This design was run with a modified .lib file in place of the original IHP SG13G2 PDK's. Gate delays, capacitances and power were changed (see the excerpt below), so these are not the results of the original IHP SG13G2. The PDK's .lef, .gds and wire RC files are unchanged.

`config.mk`:
```
export PLATFORM = ihp-sg13g2
export DESIGN_NAME = fm_op_seq
export DESIGN_NICKNAME = d
export VERILOG_FILES = /design/src/rtl/fm_pkg.sv /design/src/rtl/fm_op_seq_trem.sv /design/src/rtl/fm_op_seq.sv
export SDC_FILE = /design/constraint.sdc
export NUM_CORES = 1
export LEC_CHECK = 0
export BUFFER_PORTS_ARGS = -buffer_cell sg13g2_buf_2
export CAP_MARGIN = 40
export CORE_MARGIN = 20
export CORE_UTILIZATION = 46
export CTS_CLUSTER_DIAMETER = 40
export DETAILED_ROUTE_END_ITERATION = 8
export GPL_ROUTABILITY_DRIVEN = 0
export LIB_FILES = /design/modified/sg13g2_stdcell_typ_1p20V_25C.lib
export PLACE_DENSITY = 0.65
export SYNTH_ARGS = -nofsm -noshare
export SYNTH_HDL_FRONTEND = slang
export SYNTH_SLANG_ARGS = --single-unit
```
`constraint.sdc`:
```
create_clock -name clk -period 1.3 [get_ports clk]
set_clock_uncertainty 0.05 [all_clocks]
set_input_delay 0.065 -clock clk [delete_from_list [all_inputs] [get_ports clk]]
set_output_delay 0.065 -clock clk [all_outputs]
set_load 0.005 [all_outputs]
```
`src/rtl/fm_pkg.sv`:
```
// Shared definitions for the FM operator sequencer.
// State encodings, tremolo constants and the tremolo shaping function.
package fm_pkg;

    localparam int NUM_OPS_DEF     = 36;
    localparam int AM_DIV_BITS_DEF = 6;

    localparam logic [7:0] TREM_STEPS = 8'd210;
    localparam logic [7:0] TREM_HALF  = 8'd105;

    localparam logic [1:0] ST_IDLE   = 2'd0;
    localparam logic [1:0] ST_ADDR   = 2'd1;
    localparam logic [1:0] ST_READ   = 2'd2;
    localparam logic [1:0] ST_COMMIT = 2'd3;

    // Triangle fold of the position, then scaled down by depth
    function automatic logic [5:0] am_calc(
        input logic [7:0] pos,
        input logic       deep
    );
        logic [7:0] raw;
        raw = (pos < TREM_HALF) ? pos : (TREM_STEPS - 8'd1 - pos);
        return deep ? raw[7:2] : {2'b00, raw[7:4]};
    endfunction

endpackage

```
`src/rtl/fm_op_seq_trem.sv`:
```
// Tremolo generator: sweep-rate divider, triangle position and
// registered attenuation offset that only moves while the sequencer idles.
module fm_trem
    import fm_pkg::*;
#(
    parameter int AM_DIV_BITS = AM_DIV_BITS_DEF
) (
    input  logic       clk,
    input  logic       reset,
    input  logic       step,
    input  logic       upd_en,
    input  logic       am_depth,
    output logic [5:0] am_val
);

    logic [AM_DIV_BITS-1:0] div;
    logic [7:0]             trem_pos;

    always_ff @(posedge clk) begin
        if (reset) begin
            div      <= '0;
            trem_pos <= 8'd0;
            am_val   <= 6'd0;
        end else begin
            if (step) begin
                div <= div + AM_DIV_BITS'(1);
                if (&div) begin
                    trem_pos <= (trem_pos == TREM_STEPS - 8'd1)
                              ? 8'd0 : trem_pos + 8'd1;
                end
            end
            if (upd_en) begin
                am_val <= am_calc(trem_pos, am_depth);
            end
        end
    end

endmodule

```
`src/rtl/fm_op_seq.sv`:
```
// Operator sweep sequencer: walks op_sel through ADDR/READ/COMMIT per slot,
// tracks deferred operator-reset requests and drives the tremolo step.
module fm_op_seq
    import fm_pkg::*;
#(
    parameter int NUM_OPS     = NUM_OPS_DEF,
    parameter int AM_DIV_BITS = AM_DIV_BITS_DEF
) (
    input  logic       clk,
    input  logic       reset,
    input  logic       sample_tick,
    input  logic       reset_req,
    input  logic       am_depth,
    output logic [5:0] op_sel,
    output logic       next,
    output logic       op_reset,
    output logic [5:0] am_val,
    output logic       busy,
    output logic       sweep_done,
    output logic       overrun
);

    localparam logic [5:0] LAST_OP = 6'(NUM_OPS - 1);

    logic [1:0] state;
    logic       pend;
    logic       act;
    logic       last;

    assign last = (op_sel == LAST_OP);

    always_ff @(posedge clk) begin
        if (reset) begin
            state      <= ST_IDLE;
            op_sel     <= 6'd0;
            next       <= 1'b0;
            op_reset   <= 1'b0;
            busy       <= 1'b0;
            sweep_done <= 1'b0;
            overrun    <= 1'b0;
            pend       <= 1'b0;
            act        <= 1'b0;
        end else begin
            next       <= 1'b0;
            op_reset   <= 1'b0;
            sweep_done <= 1'b0;
            if (sample_tick && state != ST_IDLE) begin
                overrun <= 1'b1;
            end
            if (reset_req) begin
                pend <= 1'b1;
            end
            unique case (state)
                ST_IDLE: begin
                    if (sample_tick) begin
                        state  <= ST_ADDR;
                        op_sel <= 6'd0;
                        busy   <= 1'b1;
                        // a request in the tick cycle joins this sweep
                        act    <= pend | reset_req;
                        pend   <= 1'b0;
                    end
                end
                ST_ADDR: begin
                    state <= ST_READ;
                end
                ST_READ: begin
                    state    <= ST_COMMIT;
                    next     <= 1'b1;
                    op_reset <= act;
                    if (last) begin
                        busy       <= 1'b0;
                        sweep_done <= 1'b1;
                    end
                end
                ST_COMMIT: begin
                    if (last) begin
                        state <= ST_IDLE;
                        act   <= 1'b0;
                    end else begin
                        state  <= ST_ADDR;
                        op_sel <= op_sel + 6'd1;
                    end
                end
                default: state <= ST_IDLE;
            endcase
        end
    end

    fm_trem #(
        .AM_DIV_BITS(AM_DIV_BITS)
    ) u_trem (
        .clk     (clk),
        .reset   (reset),
        .step    (sweep_done),
        .upd_en  (state == ST_IDLE),
        .am_depth(am_depth),
        .am_val  (am_val)
    );

endmodule

```
`ihp-sg13g2_excerpts/config.mk`:
```
# Excerpt of ihp-sg13g2/config.mk
# The design's config.mk overrides what is set with ?=.
export DONT_USE_CELLS += \
sg13g2_lgcp_1 \
sg13g2_sighold \
sg13g2_slgcp_1 \
sg13g2_dfrbp_2
export IO_PLACER_V ?= Metal2
export IO_PLACER_H ?= Metal3
export CORE_MARGIN ?= 17.5
export PLACE_DENSITY ?= 0.65
export MIN_ROUTING_LAYER    ?= Metal2
export MAX_ROUTING_LAYER    ?= Metal5
```
`ihp-sg13g2_excerpts/tech.lef`:
```
# Excerpt of ihp-sg13g2/lef/sg13g2_tech.lef
LAYER Metal2
  TYPE ROUTING ;
  DIRECTION VERTICAL ;
  PITCH 0.48 ;
  WIDTH 0.20 ;
END Metal2
LAYER Metal3
  TYPE ROUTING ;
  DIRECTION HORIZONTAL ;
  PITCH 0.42 ;
  WIDTH 0.20 ;
END Metal3
LAYER Metal4
  TYPE ROUTING ;
  DIRECTION VERTICAL ;
  PITCH 0.48 ;
  WIDTH 0.20 ;
END Metal4
LAYER Metal5
  TYPE ROUTING ;
  DIRECTION HORIZONTAL ;
  PITCH 0.42 ;
  WIDTH 0.20 ;
END Metal5
# Excerpt of ihp-sg13g2/lef/sg13g2_stdcell.lef
SITE CoreSite
  CLASS CORE ;
  SIZE 0.48 BY 3.78 ;
END CoreSite
```
`ihp-sg13g2_excerpts/setRC.tcl`:
```
# Excerpt of ihp-sg13g2/setRC.tcl
# kohm/um and pF/um, for estimates until the routed wires are extracted.
set_layer_rc -layer Metal2 -resistance 2.53519E-03 -capacitance 1.69121E-04
set_layer_rc -layer Metal3 -resistance 1.54329E-03 -capacitance 1.82832E-04
set_layer_rc -layer Metal4 -resistance 6.31424E-04 -capacitance 1.66454E-04
set_layer_rc -layer Metal5 -resistance 6.84051E-04 -capacitance 8.57431E-05
set_wire_rc -signal -resistance 2.07259E-03 -capacitance 1.73072E-04
set_wire_rc -clock -resistance 2.48603E-03 -capacitance 1.44812E-04
```
`ihp-sg13g2_excerpts/modified/cells.lib`:
```
/* Modified .lib (not the original IHP SG13G2 values) */
/* An excerpt, not the whole library; the values are the modified ones that the flow read. It holds,
   for a selection of cell families, the type with the most instances after synthesis of the first
   run. It also covers part of the worst setup path after layout of the first run. Some of that
   path's arcs have their delay table, with only the index points near the path's slews and loads.
   Where several tables fit an arc's edges, the slowest sets its delay; tables that set no delay on
   this path are left out. Further tables are examples, with their first few index points only.
   Other cells, attributes and tables are omitted. */
/* /design/modified/sg13g2_stdcell_typ_1p20V_25C.lib (modified) */
library (sg13g2_stdcell_typ_1p20V_25C) {
  delay_model : table_lookup;
  capacitive_load_unit (1,pf);
  leakage_power_unit : "1pW";
  time_unit : "1ns";
  voltage_unit : "1V";
  nom_voltage : 1.2;
  power_lut_template (POWER_7x7ds1) {
    variable_1 : input_transition_time;
    variable_2 : total_output_net_capacitance;
  }
  lu_table_template (TIMING_DELAY_7x7ds1) {
    variable_1 : input_net_transition;
    variable_2 : total_output_net_capacitance;
  }
  power_lut_template (passive_POWER_7x1ds1) {
    variable_1 : input_transition_time;
  }
  cell (sg13g2_a21oi_1) {
    area : 9.072;
    cell_leakage_power : 57.2385;
    pin (Y) {
      direction : "output";
      function : "!((A1*A2)+B1)";
      timing () {
        related_pin : "A1";
        timing_sense : negative_unate;
        timing_type : combinational;
        cell_rise (TIMING_DELAY_7x7ds1) {
          index_1 ("0.0186, 0.0966");
          index_2 ("0.001, 0.0234");
          values ( \
            "0.0483175, 0.184064", \
            "0.0748272, 0.217497" \
          );
        }
      }
      internal_power () {
        related_pin : "B1";
        rise_power (POWER_7x7ds1) {
          index_1 ("0.0186, 0.0966, 0.174");
          index_2 ("0.001, 0.0234, 0.039");
          values ( \
            "0.00361584, 0.00433728, 0.00427072", \
            "0.00352, 0.00393602, 0.00401346", \
            "0.00376829, 0.00381259, 0.00390853" \
          );
        }
      }
    }
    pin (A1) {
      direction : "input";
      capacitance : 0.00226044;
    }
    pin (A2) {
      direction : "input";
      capacitance : 0.00228712;
    }
    pin (B1) {
      direction : "input";
      capacitance : 0.00215872;
    }
  }
  cell (sg13g2_and2_1) {
    area : 9.072;
    cell_leakage_power : 93.5748;
    pin (X) {
      direction : "output";
      function : "(A*B)";
      timing () {
        related_pin : "B";
        timing_sense : positive_unate;
        timing_type : combinational;
        cell_fall (TIMING_DELAY_7x7ds1) {
          index_1 ("0.0186, 0.0966, 0.174");
          index_2 ("0.001, 0.0234");
          values ( \
            "0.0374813, 0.0719586", \
            "0.0593932, 0.0945604", \
            "0.0737258, 0.109715" \
          );
        }
      }
    }
    pin (A) {
      direction : "input";
      capacitance : 0.00195777;
    }
    pin (B) {
      direction : "input";
      capacitance : 0.00195281;
    }
  }
  cell (sg13g2_buf_1) {
    area : 7.2576;
    cell_leakage_power : 86.0473;
    pin (X) {
      direction : "output";
      function : "A";
      timing () {
        related_pin : "A";
        timing_sense : positive_unate;
        timing_type : combinational;
        cell_rise (TIMING_DELAY_7x7ds1) {
          index_1 ("0.0186, 0.0966");
          index_2 ("0.001, 0.0234, 0.039");
          values ( \
            "0.0432398, 0.100324, 0.138235", \
            "0.0721876, 0.129828, 0.167801" \
          );
        }
      }
    }
    pin (A) {
      direction : "input";
      capacitance : 0.00199178;
    }
  }
  cell (sg13g2_dfrbpq_1) {
    area : 48.9888;
    cell_leakage_power : 265.468;
    pin (Q) {
      direction : "output";
      function : "IQ";
      timing () {
        related_pin : "CLK";
        timing_sense : non_unate;
        timing_type : rising_edge;
        cell_rise (TIMING_DELAY_7x7ds1) {
          index_1 ("0.0186, 0.0966");
          index_2 ("0.001, 0.0234");
          values ( \
            "0.126613, 0.17946", \
            "0.157045, 0.210359" \
          );
        }
      }
    }
    pin (CLK) {
      direction : "input";
      capacitance : 0.00238192;
      internal_power () {
        rise_power (passive_POWER_7x1ds1) {
          index_1 ("0.0186, 0.0966");
          values ( \
            "0.0156865, 0.0151379" \
          );
        }
      }
    }
    pin (D) {
      direction : "input";
      capacitance : 0.00122087;
    }
    pin (RESET_B) {
      direction : "input";
      capacitance : 0.00437453;
    }
    ff (IQ,IQN) {
      clear : "RESET_B'";
      clocked_on : "CLK";
      next_state : "D";
    }
  }
  cell (sg13g2_inv_1) {
    area : 5.4432;
    cell_leakage_power : 32.7617;
    pin (Y) {
      direction : "output";
      function : "!(A)";
      timing () {
        related_pin : "A";
        timing_sense : negative_unate;
        timing_type : combinational;
        cell_rise (TIMING_DELAY_7x7ds1) {
          index_1 ("0.0186, 0.0966, 0.174");
          index_2 ("0.001, 0.0234, 0.039");
          values ( \
            "0.0162461, 0.0670686, 0.101228", \
            "0.0314684, 0.100629, 0.13615", \
            "0.0390728, 0.127214, 0.166877" \
          );
        }
      }
    }
    pin (A) {
      direction : "input";
      capacitance : 0.00194987;
    }
  }
  cell (sg13g2_mux2_1) {
    area : 18.144;
    cell_leakage_power : 174.901;
    pin (X) {
      direction : "output";
      function : "(!S*A0)+(S*A1)";
      timing () {
        related_pin : "A0";
        timing_sense : positive_unate;
        timing_type : combinational;
        cell_rise (TIMING_DELAY_7x7ds1) {
          index_1 ("0.0186, 0.0966, 0.174");
          index_2 ("0.001, 0.0234, 0.039");
          values ( \
            "0.0544337, 0.103091, 0.133675", \
            "0.0789026, 0.127789, 0.15844", \
            "0.0955535, 0.145055, 0.175805" \
          );
        }
      }
    }
    pin (A0) {
      direction : "input";
      capacitance : 0.00250249;
    }
    pin (A1) {
      direction : "input";
      capacitance : 0.00259615;
    }
    pin (S) {
      direction : "input";
      capacitance : 0.00454528;
    }
  }
  cell (sg13g2_nand2_1) {
    area : 7.2576;
    cell_leakage_power : 48.7474;
    pin (Y) {
      direction : "output";
      function : "!(A*B)";
    }
    pin (A) {
      direction : "input";
      capacitance : 0.00251076;
    }
    pin (B) {
      direction : "input";
      capacitance : 0.00259096;
    }
  }
  cell (sg13g2_nand4_1) {
    area : 10.8864;
    pin (Y) {
      direction : "output";
      function : "!(A*B*C*D)";
      timing () {
        related_pin : "A";
        timing_sense : negative_unate;
        timing_type : combinational;
        cell_fall (TIMING_DELAY_7x7ds1) {
          index_1 ("0.0186, 0.0966");
          index_2 ("0.001, 0.0234");
          values ( \
            "0.0479994, 0.198416", \
            "0.0699584, 0.226381" \
          );
        }
      }
      timing () {
        related_pin : "C";
        timing_sense : negative_unate;
        timing_type : combinational;
        cell_fall (TIMING_DELAY_7x7ds1) {
          index_1 ("0.0966, 0.174, 0.3294, 0.6408");
          index_2 ("0.001, 0.0234");
          values ( \
            "0.0880656, 0.241166", \
            "0.103121, 0.263063", \
            "0.125359, 0.302392", \
            "0.155269, 0.36944" \
          );
        }
      }
    }
    pin (A) {
      direction : "input";
      capacitance : 0.0024978;
    }
    pin (B) {
      direction : "input";
      capacitance : 0.002619;
    }
    pin (C) {
      direction : "input";
      capacitance : 0.00263529;
    }
    pin (D) {
      direction : "input";
      capacitance : 0.00260943;
    }
  }
  cell (sg13g2_nor2_1) {
    area : 7.2576;
    cell_leakage_power : 65.5096;
    pin (Y) {
      direction : "output";
      function : "!(A+B)";
      internal_power () {
        related_pin : "B";
        rise_power (POWER_7x7ds1) {
          index_1 ("0.0186, 0.0966, 0.174");
          index_2 ("0.001, 0.0234, 0.039");
          values ( \
            "0.00240467, 0.00285444, 0.00285714", \
            "0.00231487, 0.00258177, 0.00262", \
            "0.00248076, 0.00255796, 0.00257845" \
          );
        }
      }
    }
    pin (A) {
      direction : "input";
      capacitance : 0.00252376;
    }
    pin (B) {
      direction : "input";
      capacitance : 0.00242282;
    }
  }
  cell (sg13g2_nor4_2) {
    area : 21.7728;
    pin (Y) {
      direction : "output";
      function : "!(A+B+C+D)";
      timing () {
        related_pin : "B";
        timing_sense : negative_unate;
        timing_type : combinational;
        cell_rise (TIMING_DELAY_7x7ds1) {
          index_1 ("0.174, 0.3294");
          index_2 ("0.001, 0.0468");
          values ( \
            "0.115662, 0.334731", \
            "0.133407, 0.366137" \
          );
        }
      }
    }
    pin (A) {
      direction : "input";
      capacitance : 0.00477987;
    }
    pin (B) {
      direction : "input";
      capacitance : 0.00474524;
    }
    pin (C) {
      direction : "input";
      capacitance : 0.00470781;
    }
    pin (D) {
      direction : "input";
      capacitance : 0.0045932;
    }
  }
  cell (sg13g2_o21ai_1) {
    area : 9.072;
    cell_leakage_power : 100.046;
    pin (Y) {
      direction : "output";
      function : "!((A1+A2)*B1)";
      timing () {
        related_pin : "A1";
        timing_sense : negative_unate;
        timing_type : combinational;
        cell_rise (TIMING_DELAY_7x7ds1) {
          index_1 ("0.0186, 0.0966");
          index_2 ("0.001, 0.0234");
          values ( \
            "0.0541416, 0.181138", \
            "0.0772321, 0.207386" \
          );
        }
      }
    }
    pin (A1) {
      direction : "input";
      capacitance : 0.0030344;
    }
    pin (A2) {
      direction : "input";
      capacitance : 0.00300654;
    }
    pin (B1) {
      direction : "input";
      capacitance : 0.00288867;
    }
  }
  cell (sg13g2_or2_1) {
    area : 9.072;
    cell_leakage_power : 62.0433;
    pin (X) {
      direction : "output";
      function : "(A+B)";
      timing () {
        related_pin : "A";
        timing_sense : positive_unate;
        timing_type : combinational;
        cell_rise (TIMING_DELAY_7x7ds1) {
          index_1 ("0.0186, 0.0966, 0.174");
          index_2 ("0.001, 0.0234");
          values ( \
            "0.040584, 0.0880855", \
            "0.0673419, 0.11522", \
            "0.0845978, 0.133102" \
          );
        }
      }
    }
    pin (A) {
      direction : "input";
      capacitance : 0.00237;
    }
    pin (B) {
      direction : "input";
      capacitance : 0.00220524;
    }
  }
  cell (sg13g2_tiehi) {
    area : 7.2576;
    cell_leakage_power : 27.2911;
    pin (L_HI) {
      direction : "output";
      function : "1";
    }
  }
  cell (sg13g2_xnor2_1) {
    area : 14.5152;
    cell_leakage_power : 89.5928;
    pin (Y) {
      direction : "output";
      function : "!(A^B)";
      timing () {
        related_pin : "B";
        timing_sense : positive_unate;
        timing_type : combinational;
        when : "A";
        cell_fall (TIMING_DELAY_7x7ds1) {
          index_1 ("0.0186, 0.0966");
          index_2 ("0.001, 0.0234");
          values ( \
            "0.0532355, 0.120761", \
            "0.0769289, 0.14624" \
          );
        }
      }
    }
    pin (A) {
      direction : "input";
      capacitance : 0.00466609;
    }
    pin (B) {
      direction : "input";
      capacitance : 0.0042233;
    }
  }
}
```
The following results are with the modified .lib, not the original.
== Cells and area after synthesis of the first run, for the excerpt's cell types ==
Instances and area
  dfrbpq_1: count 35, total area 1714.6 um^2
  nor2_1: count 28, total area 203.2 um^2
  a21oi_1: count 20, total area 181.4 um^2
  o21ai_1: count 16, total area 145.2 um^2
  and2_1: count 13, total area 117.9 um^2
  xnor2_1: count 10, total area 145.2 um^2
  nand2_1: count 9, total area 65.3 um^2
  buf_1: count 8, total area 58.1 um^2
  inv_1: count 7, total area 38.1 um^2
  nand4_1: count 6, total area 65.3 um^2
  or2_1: count 3, total area 27.2 um^2
  nor4_2: count 1, total area 21.8 um^2
  mux2_1: count 1, total area 18.1 um^2
  tiehi: count 1, total area 7.3 um^2
  types not in the excerpt (14): count 46, total area 526.1 um^2
  total: count 204, total area 3334.8 um^2

== Worst setup path after layout of the first run, arc by arc ==
Extracted parasitics: loads include the wires, and delays are computed at the effective capacitance, not at the whole load.
Start of the path
  path type: register -> register
  clock arrival at the launching flip-flop: 0.1849 ns
Arc by arc
  dfrbpq_1: timing arc CLK->Q, transitions rise->rise, wire delay to the input 0.0000 ns, input slew 0.0351 ns, fanout 5, load 0.0181 pF, cell delay 0.1734 ns, arrival at the output 0.3583 ns
  nand4_1: timing arc A->Y, transitions rise->fall, wire delay to the input 0.0002 ns, input slew 0.0658 ns, fanout 5, load 0.0207 pF, cell delay 0.1968 ns, arrival at the output 0.5552 ns
  nor4_2: timing arc B->Y, transitions fall->rise, wire delay to the input 0.0002 ns, input slew 0.2130 ns, fanout 6, load 0.0266 pF, cell delay 0.2442 ns, arrival at the output 0.7997 ns
  nand4_1: timing arc C->Y, transitions rise->fall, wire delay to the input 0.0003 ns, input slew 0.2173 ns, fanout 1, load 0.0059 pF, cell delay 0.1455 ns, arrival at the output 0.9455 ns
  xnor2_1: timing arc B->Y, transitions fall->fall, wire delay to the input 0.0000 ns, input slew 0.0960 ns, fanout 1, load 0.0023 pF, cell delay 0.0808 ns, arrival at the output 1.0263 ns
  and2_1: timing arc B->X, transitions fall->fall, wire delay to the input 0.0000 ns, input slew 0.0324 ns, fanout 1, load 0.0016 pF, cell delay 0.0422 ns, arrival at the output 1.0686 ns
At the end point
  arrival: 1.0686 ns
  required time: 1.3456 ns
  path slack: 0.2770 ns

The following results are with the modified .lib, not the original.
==> results of run 1 <==
-- report_power, final --
part	switching, mW	internal [mW]
clock	0.235	0.447
sequential	0.0123	2.13
combinational	0.0755	0.0714
total	0.322	2.65
-- area by class of cell --
cell class / instances / area (um^2)
tie: 35 / 254.0
inverter: 7 / 38.10
clock buffer: 14 / 176.0
timing repair buffer: 33 / 304.8
multi-input combinational: 150 / 1461
fill: 391 / 2796
sequential: 35 / 1715
-- critical path, cell delays in order (launching register included) --
cell and delay [ns]:
dfrbpq_1 0.17, nand4_1 0.20, nor4_2 0.24, nand4_1 0.15, xnor2_1 0.08, and2_1 0.04
-- final timing paths --
kind / startpoint / to / slack [ns] / cells past startpoint
max: sweep_done / u_trem.trem_pos[7] / 0.28 / 5
min: am_depth / u_trem.am_val[2] / 0.06 / 3
max reg2reg: sweep_done / u_trem.trem_pos[7] / 0.28 / 5
min reg2reg: act / op_reset / 0.16 / 1
-- kinds of logic (layout without fill, tap and decap cells) --
| group | Yosys count | after routing | share of synthesized area |
|---|---|---|---|
| compound gates | 41 | 41 | 0.1181 |
| mux | 1 | 1 | 0.005441 |
| flops | 35 | 35 | 0.5142 |
| simple gates | 92 | 92 | 0.2448 |
| buf+inv | 18 | 54 | 0.04570 |
| xor+xnor | 16 | 16 | 0.06964 |
| other cells | 1 | 35 | 0.002176 |
-- metal layers --
metal,global-route usage,part of all wire,wire (um)
Metal2,0.1161,0.51,2669
Metal3,0.08392,0.48,2524
Metal4,0,0.0050,26
Metal5,0,0,0
-- registers in the layout, summed over array words and instances (netlist names) --
register,flops
pend,1
op_sel,6
overrun,1
state,2
sweep_done,1
u_trem.am_val,6
next,1
act,1
busy,1
op_reset,1
u_trem.trem_pos,8
u_trem.div,6
-- placed cells by master (no fill, tap or decap), types with 2 or more instances in the layout --
master	Yosys	layout
a21oi_1	20	20
a221oi_1	2	2
and2_1	13	13
and4_1	2	2
buf_1	8	9
buf_2	1	26
buf_4	0	9
dfrbpq_1	35	35
dlygate4sd3_1	0	3
inv_1	7	7
nand2_1	9	9
nand2b_1	4	4
nand3_1	8	8
nand3b_1	3	3
nand4_1	6	6
nor2_1	28	28
nor2b_1	4	4
nor3_1	10	10
o21ai_1	16	16
or2_1	3	3
tiehi	1	35
xnor2_1	10	10
xor2_1	6	6
==> impl_results.md, run 1 <==
- Area of placed instances: around 3700 um^2
- Max clock buf depth: 2
- Hold slack: ~0.058 ns
- Global route overflow: 0
- TritonCTS Sinks: 35
- Worst Path Max Fanout: 6
- Max Fclk: around 0.98 GHz
- Iter 0 DRT Violations: between 60 and 70
- Clock latency on the worst-skew pair: 0.19 ns
- Outcome: completed
- Register area share after synthesis: 0.5142
- Max-cap viol count: 0
- Routed vias: around 1500
- WS Path Type: flop to flop
- Total chip power: just under 3 mW
- Worst min path class: input port to flop
- Worst relative slew slack: 0.9133
- CP Capture Type: flop
- Synth unique cells: 28
- Fin crit period: 1.023 ns
- Routed WL: 5219 um
- Final cell count without fillers: ~270
- Pwr/cell area: between 700 and 800 nW/um^2
- Hold Fails Final Rpt: 0
- Fin worst setup slack: about 0.28 ns
- Final Setup Violations: 0
- Flops & latches, synth: 35
- Worst VDD drop: about 7600 uV
- CP required: ~1.4 ns
- Initial DRT Pass Iterations: 4
- Design area: approximately 3900 um^2
- # rows: 21
- Diodes inserted: 0
- Cts repair resizes: 0
- Max-fanout violation count: 0
- CP Launch Type: flop
- Area Growth Syn to Fin: 18.39%
- Share of the synthesized area in the top cell type: 0.5142
- Vias in the first global route: 1502
- Crit share post-route: 0.7869
- Core area: approximately 6700 um^2
- Die area: 15660 um^2
- Most frequent cell after synthesis: dfrbpq_1
- Predominant post-synthesis flop cell: dfrbpq_1
- Reg clk slew, reported paths: about 0.040 ns
- Arr. time, crit path: ~1.1 ns
- RSZ-0062 raised after global routing: false
- CTS root buffer: buf_4
- Commonest cells post-synth: dfrbpq_1 (35), nor2_1 (28), a21oi_1 (20), o21ai_1 (16), and2_1 (13)
- Top area cells in the synthesized netlist: dfrbpq_1 (51%), nor2_1 (6.1%), a21oi_1 (5.4%)
- Share of layout cells above drive strength 1: 0.1350
- H-tree levels: 3
- Number of tap instances: 0
- Place WS: 0.2915 ns
- Syn_area_per_cell: between 15 and 20 um^2
- Fin util: 0.5854
- Tightest Pin Transition: about 0.22 ns
- Pin count of the biggest net entering global routing: 9
- Die Width: roughly 130 um
- HPWL Detailed: 3997 um
- Post-CTS Hold Buffers: 3
- Leakage: 93.67 nW
- WL/cell: ~19 um
- Setup repair bufs after CTS: 0
- TNS Setup: 0 ns
- First-pass GRT wire length: ~8500 um
- Antenna Nets Post-Route: 0
- Layout Nets: 276
- CTS tree: built
- Syn Inst Count: about 200
- Final Slew Violations: 0
- Total track usage: 0.04907
- Vias/cell: between 5 and 6
- DRC: 0
- Mapped cell area: roughly 3300 um^2
- Cell taking the most area after synthesis: dfrbpq_1
- Synth warn: 1
- Io pins: 22
- Placed cell count: ~260
- DIE HEIGHT: 125.1 um
- CTS Buf Count: 9
- Count of input and output buffers: 21
- Initial antenna violation count: 0
- Initial Util: 0.4945
Note: power is estimated with default switching activity, not from simulation.
==> run 2, diff against run 1 <==
--- a/config.mk
+++ b/config.mk
@@ -5,6 +5,7 @@
 export SDC_FILE = /design/constraint.sdc
 export NUM_CORES = 1
 export LEC_CHECK = 0
+export ABC_AREA = 1
 export BUFFER_PORTS_ARGS = -buffer_cell sg13g2_buf_2
 export CAP_MARGIN = 40
 export CORE_MARGIN = 20
@@ -13,7 +14,7 @@
 export DETAILED_ROUTE_END_ITERATION = 8
 export GPL_ROUTABILITY_DRIVEN = 0
 export LIB_FILES = /design/modified/sg13g2_stdcell_typ_1p20V_25C.lib
-export PLACE_DENSITY = 0.65
+export PLACE_DENSITY = 0.68
 export SYNTH_ARGS = -nofsm -noshare
 export SYNTH_HDL_FRONTEND = slang
 export SYNTH_SLANG_ARGS = --single-unit
==> constraint.sdc (replaced) <==
create_clock -name clk -period 0.9 [get_ports clk]
set_clock_uncertainty 0.05 [all_clocks]
set_input_delay 0.045 -clock clk [delete_from_list [all_inputs] [get_ports clk]]
set_output_delay 0.045 -clock clk [all_outputs]
set_load 0.005 [all_outputs]
The following results are with the modified .lib, not the original.
==> impl_results.md, run 2 <==
- Synth warn: 1 (unchanged)
- Vias in the first global route: 1516 (+0.93%)
- Syn_area_per_cell: 14.64 um^2 (-10%)
- Die Width: 123.5 um (-1.3%)
- Share of the synthesized area in the top cell type: 0.5348 (+0.02067)
- Worst VDD drop: 9555 uV (+25%)
- CTS root buffer: buf_4
- Worst reg2reg startpoint: sweep_done
- Worst Path Max Fanout: 3 (-3)
- CP cell instances: and2_2 > nand2_2 > nor2b_2 > nand2_2 > nor2b_2 > nand2_2 > buf_4 > o21ai_1 > nor3_1
- Most frequent cells in the layout: nor2_1 (38), tiehi (35), dfrbpq_1 (32), inv_1 (29), buf_2 (26)
- Share of layout cells above drive strength 1: 0.2000 (+0.06496)
- Pin count of the biggest net entering global routing: 9 (unchanged)
- Layout Nets: 307 (+11%)
- Max-fanout violation count: 0 (unchanged)
- Hold Path Origin: am_depth
- CTS Buf Count: 9 (unchanged)
- CP Capture Type: flop
- CP peak stage delay: 0.15 ns (-0.09 ns)
- TritonCTS Sinks: 35 (unchanged)
- Arr. time, crit path: 0.91 ns (-0.16 ns)
- Area of placed instances: 3709 um^2 (-0.39%)
- Final Setup Violations: 0 (unchanged)
- Flops & latches, synth: 35 (unchanged)
- Max reg flops: 8 (unchanged)
- Place WS: 0.02795 ns (-0.2636 ns)
- Leakage: 90.23 nW (-3.7%)
- Mapped cell area: 3206 um^2 (-3.9%)
- RSZ-0062 raised after global routing: true
- Most common cell after layout, fill and taps aside: nor2_1
- Die area: 15250 um^2 (-2.6%)
- Total track usage: 0.05008 (+0.001013)
- Pwr/cell area: 1046 nW/um^2 (+39%)
- Hold Fails Final Rpt: 0 (unchanged)
- Final Slew Violations: 0 (unchanged)
- Predominant post-synthesis flop cell: dfrbpq_1
- HPWL Detailed: 4056 um (+1.5%)
- Worst R2R Setup Slack: 0.03 ns (-0.25 ns)
- Initial antenna violation count: 0 (unchanged)
- CP required: 0.94 ns (-0.41 ns)
- Most frequent cell after synthesis: nor2_1
- Outcome: completed
- Design area: 4024 um^2 (+1.9%)
- # rows: 21 (unchanged)
- WL/cell: 17.46 um (-8.4%)
- Antenna Nets Post-Route: 0 (unchanged)
- WS Path Type: flop to flop
- Area Growth Syn to Fin: 25.52%
- CP max-delay cell: dfrbpq_1
- Max Fclk: 1.145 GHz (+17%)
- Biggest register: u_trem.trem_pos
- Initial DRT Pass Iterations: 4 (unchanged)
- DRC: 0 (unchanged)
- Crit share post-route: 0.9704 (+0.1835)
- First-pass GRT wire length: 8496 um (-0.50%)
- Global route overflow: 0 (unchanged)
- DIE HEIGHT: 123.5 um (-1.3%)
- CP Launch Type: flop
- Vias/cell: 4.915 (-7.4%)
- Initial Util: 0.4864 (-0.008110)
- Fin crit period: 0.8734 ns (-0.1496 ns)
- Number of tap instances: 0 (unchanged)
- Worst setup path startpoint: sweep_done
- Worst relative slew slack: 0.9385 (+0.02519)
- Top area cells in the synthesized netlist: dfrbpq_1 (53%), nor2_1 (9.7%), nor3_1 (6.5%)
- Count of input and output buffers: 21 (unchanged)
- Max clock buf depth: 2 (unchanged)
- Diodes inserted: 0 (unchanged)
- Hold slack: 0.03842 ns (-0.01937 ns)
- H-tree levels: 3 (unchanged)
- Fill count: 373 (-4.6%)
- Fin worst setup slack: 0.02661 ns (-0.2504 ns)
- Routed vias: 1499 (+3.1%)
- Worst min path class: input port to flop
- Synth unique cells: 24 (-14%)
- Commonest cells post-synth: nor2_1 (43), dfrbpq_1 (35), inv_1 (30), nand2_1 (26), nor3_1 (23)
- Iter 0 DRT Violations: 64 (-4.5%)
- Reg clk slew, reported paths: 0.04 ns (about the same)
- Register area share after synthesis: 0.5348 (+0.02067)
- Syn Inst Count: 219 (+7.4%)
- TNS Setup: 0 ns (unchanged)
- CTS tree: built
- Cell taking the most area after synthesis: dfrbpq_1
- Max-cap viol count: 0 (unchanged)
- Most used cell, CP: nand2_2
- Clock latency on the worst-skew pair: 0.19 ns (about the same)
- Core area: 6592 um^2 (-2.3%)
- Routed WL: 5324 um (+2.0%)
- Io pins: 22 (unchanged)
- Tightest Pin Transition: 0.1541 ns (-0.06317 ns)
==> run 2: final timing paths <==
kind,endpoint,cells after the start
max,u_trem.trem_pos[6],9
min,u_trem.am_val[5],5
max reg2reg,u_trem.trem_pos[6],9
min reg2reg,op_reset,1
==> run 2: where the power goes <==
group	switching (mW)	internal (mW)	total [mW]
sequential	0.0101	3.05	3.06
combinational	0.0893	0.0731	0.162
clock	0.342	0.646	0.988
total	0.442	3.77	4.21
==> run 2: what timing repair did <==
item                       in CTS  in global routing
setup buffers                   0                  5
hold endpoints to repair        4                  0
resized for setup               0                 14
hold buffers                    3                  0
setup endpoints to repair       0                 15
==> run 2: final cells by class <==
| type | instances | area [um^2] | share of cell area |
|---|---|---|---|
| multi-input combinational | 149 | 1328 | 0.3300 |
| clock buffer | 14 | 176.0 | 0.04373 |
| sequential | 35 | 1720 | 0.4274 |
| timing repair buffer | 41 | 370.1 | 0.09197 |
| tie | 35 | 254.0 | 0.06312 |
| inverter | 31 | 176.0 | 0.04373 |
==> run 2: metal layers <==
layer	global-route usage	routed length, um	vias up
Metal5	0	0	-
Metal4	0	119	0
Metal3	0.08253	2422	20
Metal2	0.1224	2782	619
Metal1	-	-	860
==> run 2: metrics by stage <==
stage	power [mW]	utilization	std cells
2_1_floorplan	3.177	-	253
6_report	4.211	0.6105	305
3_3_place_gp	3.235	0.5626	283
5_1_grt	4.316	0.6105	305
4_1_cts	4.221	0.5968	300
3_5_place_dp	3.236	0.5626	283
==> run 2: cells by family after synthesis <==
family,synth area share
simple gates,0.3203
flops,0.5348
buf+inv,0.06112
compound gates,0.06789
xor+xnor,0.01358
other cells,0.002264
==> run 2: worst max-delay path, delay by kind of cell, from the launching register on <==
| kind | cells | cell delay [ns] |
|---|---|---|
| flip-flops | 1 | 0.15 |
| buffers and inverters | 1 | 0.07 |
| AND/OR/NAND/NOR | 7 | 0.36 |
| AO/OA/AOI/OAI | 1 | 0.14 |
==> run 3, diff against run 2 <==
--- a/config.mk
+++ b/config.mk
@@ -15,6 +15,7 @@
 export GPL_ROUTABILITY_DRIVEN = 0
 export LIB_FILES = /design/modified/sg13g2_stdcell_typ_1p20V_25C.lib
 export PLACE_DENSITY = 0.68
+export REMOVE_ABC_BUFFERS = 1
 export SYNTH_ARGS = -nofsm -noshare
 export SYNTH_HDL_FRONTEND = slang
 export SYNTH_SLANG_ARGS = --single-unit
The following results are with the modified .lib, not the original.
==> impl_results.md, run 3 (same netlist as run 2, synthesis figures left out) <==
- Place WS: 0.01565 ns (-0.01230 ns)
- Worst relative slew slack: 0.9407 (+0.002119)
- Max-cap viol count: 0 (unchanged)
- Metal2 Wirelength: 2689 um (-3.3%)
- Initial antenna violation count: 0 (unchanged)
- Area Growth Syn to Fin: 26.60%
- Die Width: 123.5 um (unchanged)
- Share of layout cells above drive strength 1: 0.2071 (+0.007120)
- Leakage: 88.02 nW (-2.5%)
- Final Slew Violations: 0 (unchanged)
- Crit share post-route: 0.9963 (+0.02585)
- Layout Nets: 311 (+1.3%)
- Antenna Nets Post-Route: 0 (unchanged)
- CTS Buf Count: 9 (unchanged)
- Core area: 6592 um^2 (unchanged)
- Final Setup Violations: 0 (unchanged)
- HPWL Detailed: 3923 um (-3.3%)
- Global route overflow: 0 (unchanged)
- Arr. time, crit path: 0.93 ns (+0.02 ns)
- Worst VDD drop: 11800 uV (+24%)
- Most used cell, CP: nand2_2
- Die area: 15250 um^2 (unchanged)
- Biggest register: u_trem.trem_pos
- Routed WL: 5185 um (-2.6%)
- Diodes inserted: 0 (unchanged)
- Routed vias: 1561 (+4.1%)
- CP Capture Type: flop
- Initial DRT Pass Iterations: 4 (unchanged)
- Fin worst setup slack: 0.003340 ns (-0.02327 ns)
- Hold Fails Final Rpt: 0 (unchanged)
- CP peak stage delay: 0.15 ns (about the same)
- Clock latency on the worst-skew pair: 0.18 ns (about the same)
- Initial Util: 0.4864 (unchanged)
- H-tree levels: 3 (unchanged)
- Placed cell count: 284 (+0.35%)
- Final cell count without fillers: 309 (+1.3%)
- TritonCTS Sinks: 35 (unchanged)
- CTS tree: built
- Fin crit period: 0.8967 ns (+0.02327 ns)
- CP max-delay cell: dfrbpq_2
- Iter 0 DRT Violations: 46 (-28%)
- Outcome: completed
- Metal4 WL: 80 um (-33%)
- DRC: 0 (unchanged)
- Tightest Pin Transition: 0.1488 ns (-0.005313 ns)
- First-pass GRT wire length: 8323 um (-2.0%)
- Io pins: 22 (unchanged)
- Vias in the first global route: 1511 (-0.33%)
- Worst min path class: input port to flop
- Total track usage: 0.04843 (-0.001650)
- Max reg flops: 8 (unchanged)
- Max clock buf depth: 2 (unchanged)
- Most frequent cells in the layout: nor2_1 (38), tiehi (35), dfrbpq_1 (31), inv_1 (29), buf_2 (27)
- Pin count of the biggest net entering global routing: 9 (unchanged)
- WL Metal3: 2415 um (-0.29%)
- Max-fanout violation count: 0 (unchanged)
- RSZ-0062 raised after global routing: true
- Vias/cell: 5.052 (+2.8%)
- WL/cell: 16.78 um (-3.9%)
- DIE HEIGHT: 123.5 um (unchanged)
- Max Fclk: 1.115 GHz (-2.6%)
- Most common cell after layout, fill and taps aside: nor2_1
- # rows: 21 (unchanged)
- WS Path Type: flop to flop
- Worst Path Max Fanout: 4 (+1)
- Pwr/cell area: 1034 nW/um^2 (-1.1%)
- Count of input and output buffers: 21 (unchanged)
- CP cell instances: and2_2 > nand2_2 > nor2b_2 > nand2_2 > nor2b_2 > nand2_2 > buf_1 > buf_2 > o21ai_1 > a21oi_1
- Number of tap instances: 0 (unchanged)
- TNS Setup: 0 ns (unchanged)
- Reg clk slew, reported paths: 0.03 ns (about the same)
- CP Launch Type: flop
- CP required: 0.93 ns (about the same)
- CTS root buffer: buf_4
## run 3: final timing paths
kind | startpoint | to | slack, ns | cells past startpoint
worst max-delay path | sweep_done | u_trem.trem_pos[1] | 0.003 | 10
worst min-delay path | am_depth | u_trem.am_val[1] | 0.04 | 5
worst max register to register | sweep_done | u_trem.trem_pos[1] | 0.003 | 10
worst min register to register | act | op_reset | 0.16 | 1
## run 3: area by class of cell
type,count,area (um^2)
fill,377,2533
clock buffer,14,176.0
sequential,35,1722
timing repair buffer,45,393.7
inverter,31,176.0
tie,35,254.0
multi-input combinational,149,1337
## run 3: per-layer routing
metal | global-route usage | share of wire
Metal4 | 0 | 0.015
Metal3 | 0.08253 | 0.47
Metal2 | 0.1147 | 0.52
Metal5 | 0 | 0
## run 3: stage by stage
stage                     cell area, um^2    util  hold WS [ns]  total power [mW]
after CTS                            3941  0.5979       0.03454             4.223
after detailed placement             3716  0.5637        0.1396             3.238
after floorplan                      3431       -       0.03852             3.170
after global routing                 4059  0.6157       0.04420             4.314
final                                4059  0.6157       0.04137             4.198
after global placement               3716  0.5637        0.1428             3.235
## run 3: repair_timing
| action | in CTS | in global routing |
|---|---|---|
| resized for setup | 0 | 18 |
| endpoints found under the hold margin | 6 | 0 |
| setup buffers | 0 | 8 |
| endpoints found under the setup margin | 0 | 17 |
| hold buffers | 3 | 0 |
## run 3: power breakdown
group	switching, mW	internal [mW]
logic	0.0925	0.0736
clock network	0.325	0.646
registers	0.00979	3.05
total	0.428	3.77
## run 3: worst max-delay path, delay by kind of cell, from the launching register on
kind                   cells  cell delay, ns
and+or+nand+nor            6            0.31
buffers and inverters      2            0.15
DFF                        1            0.15
AOI/OAI and AO/OA          2            0.13
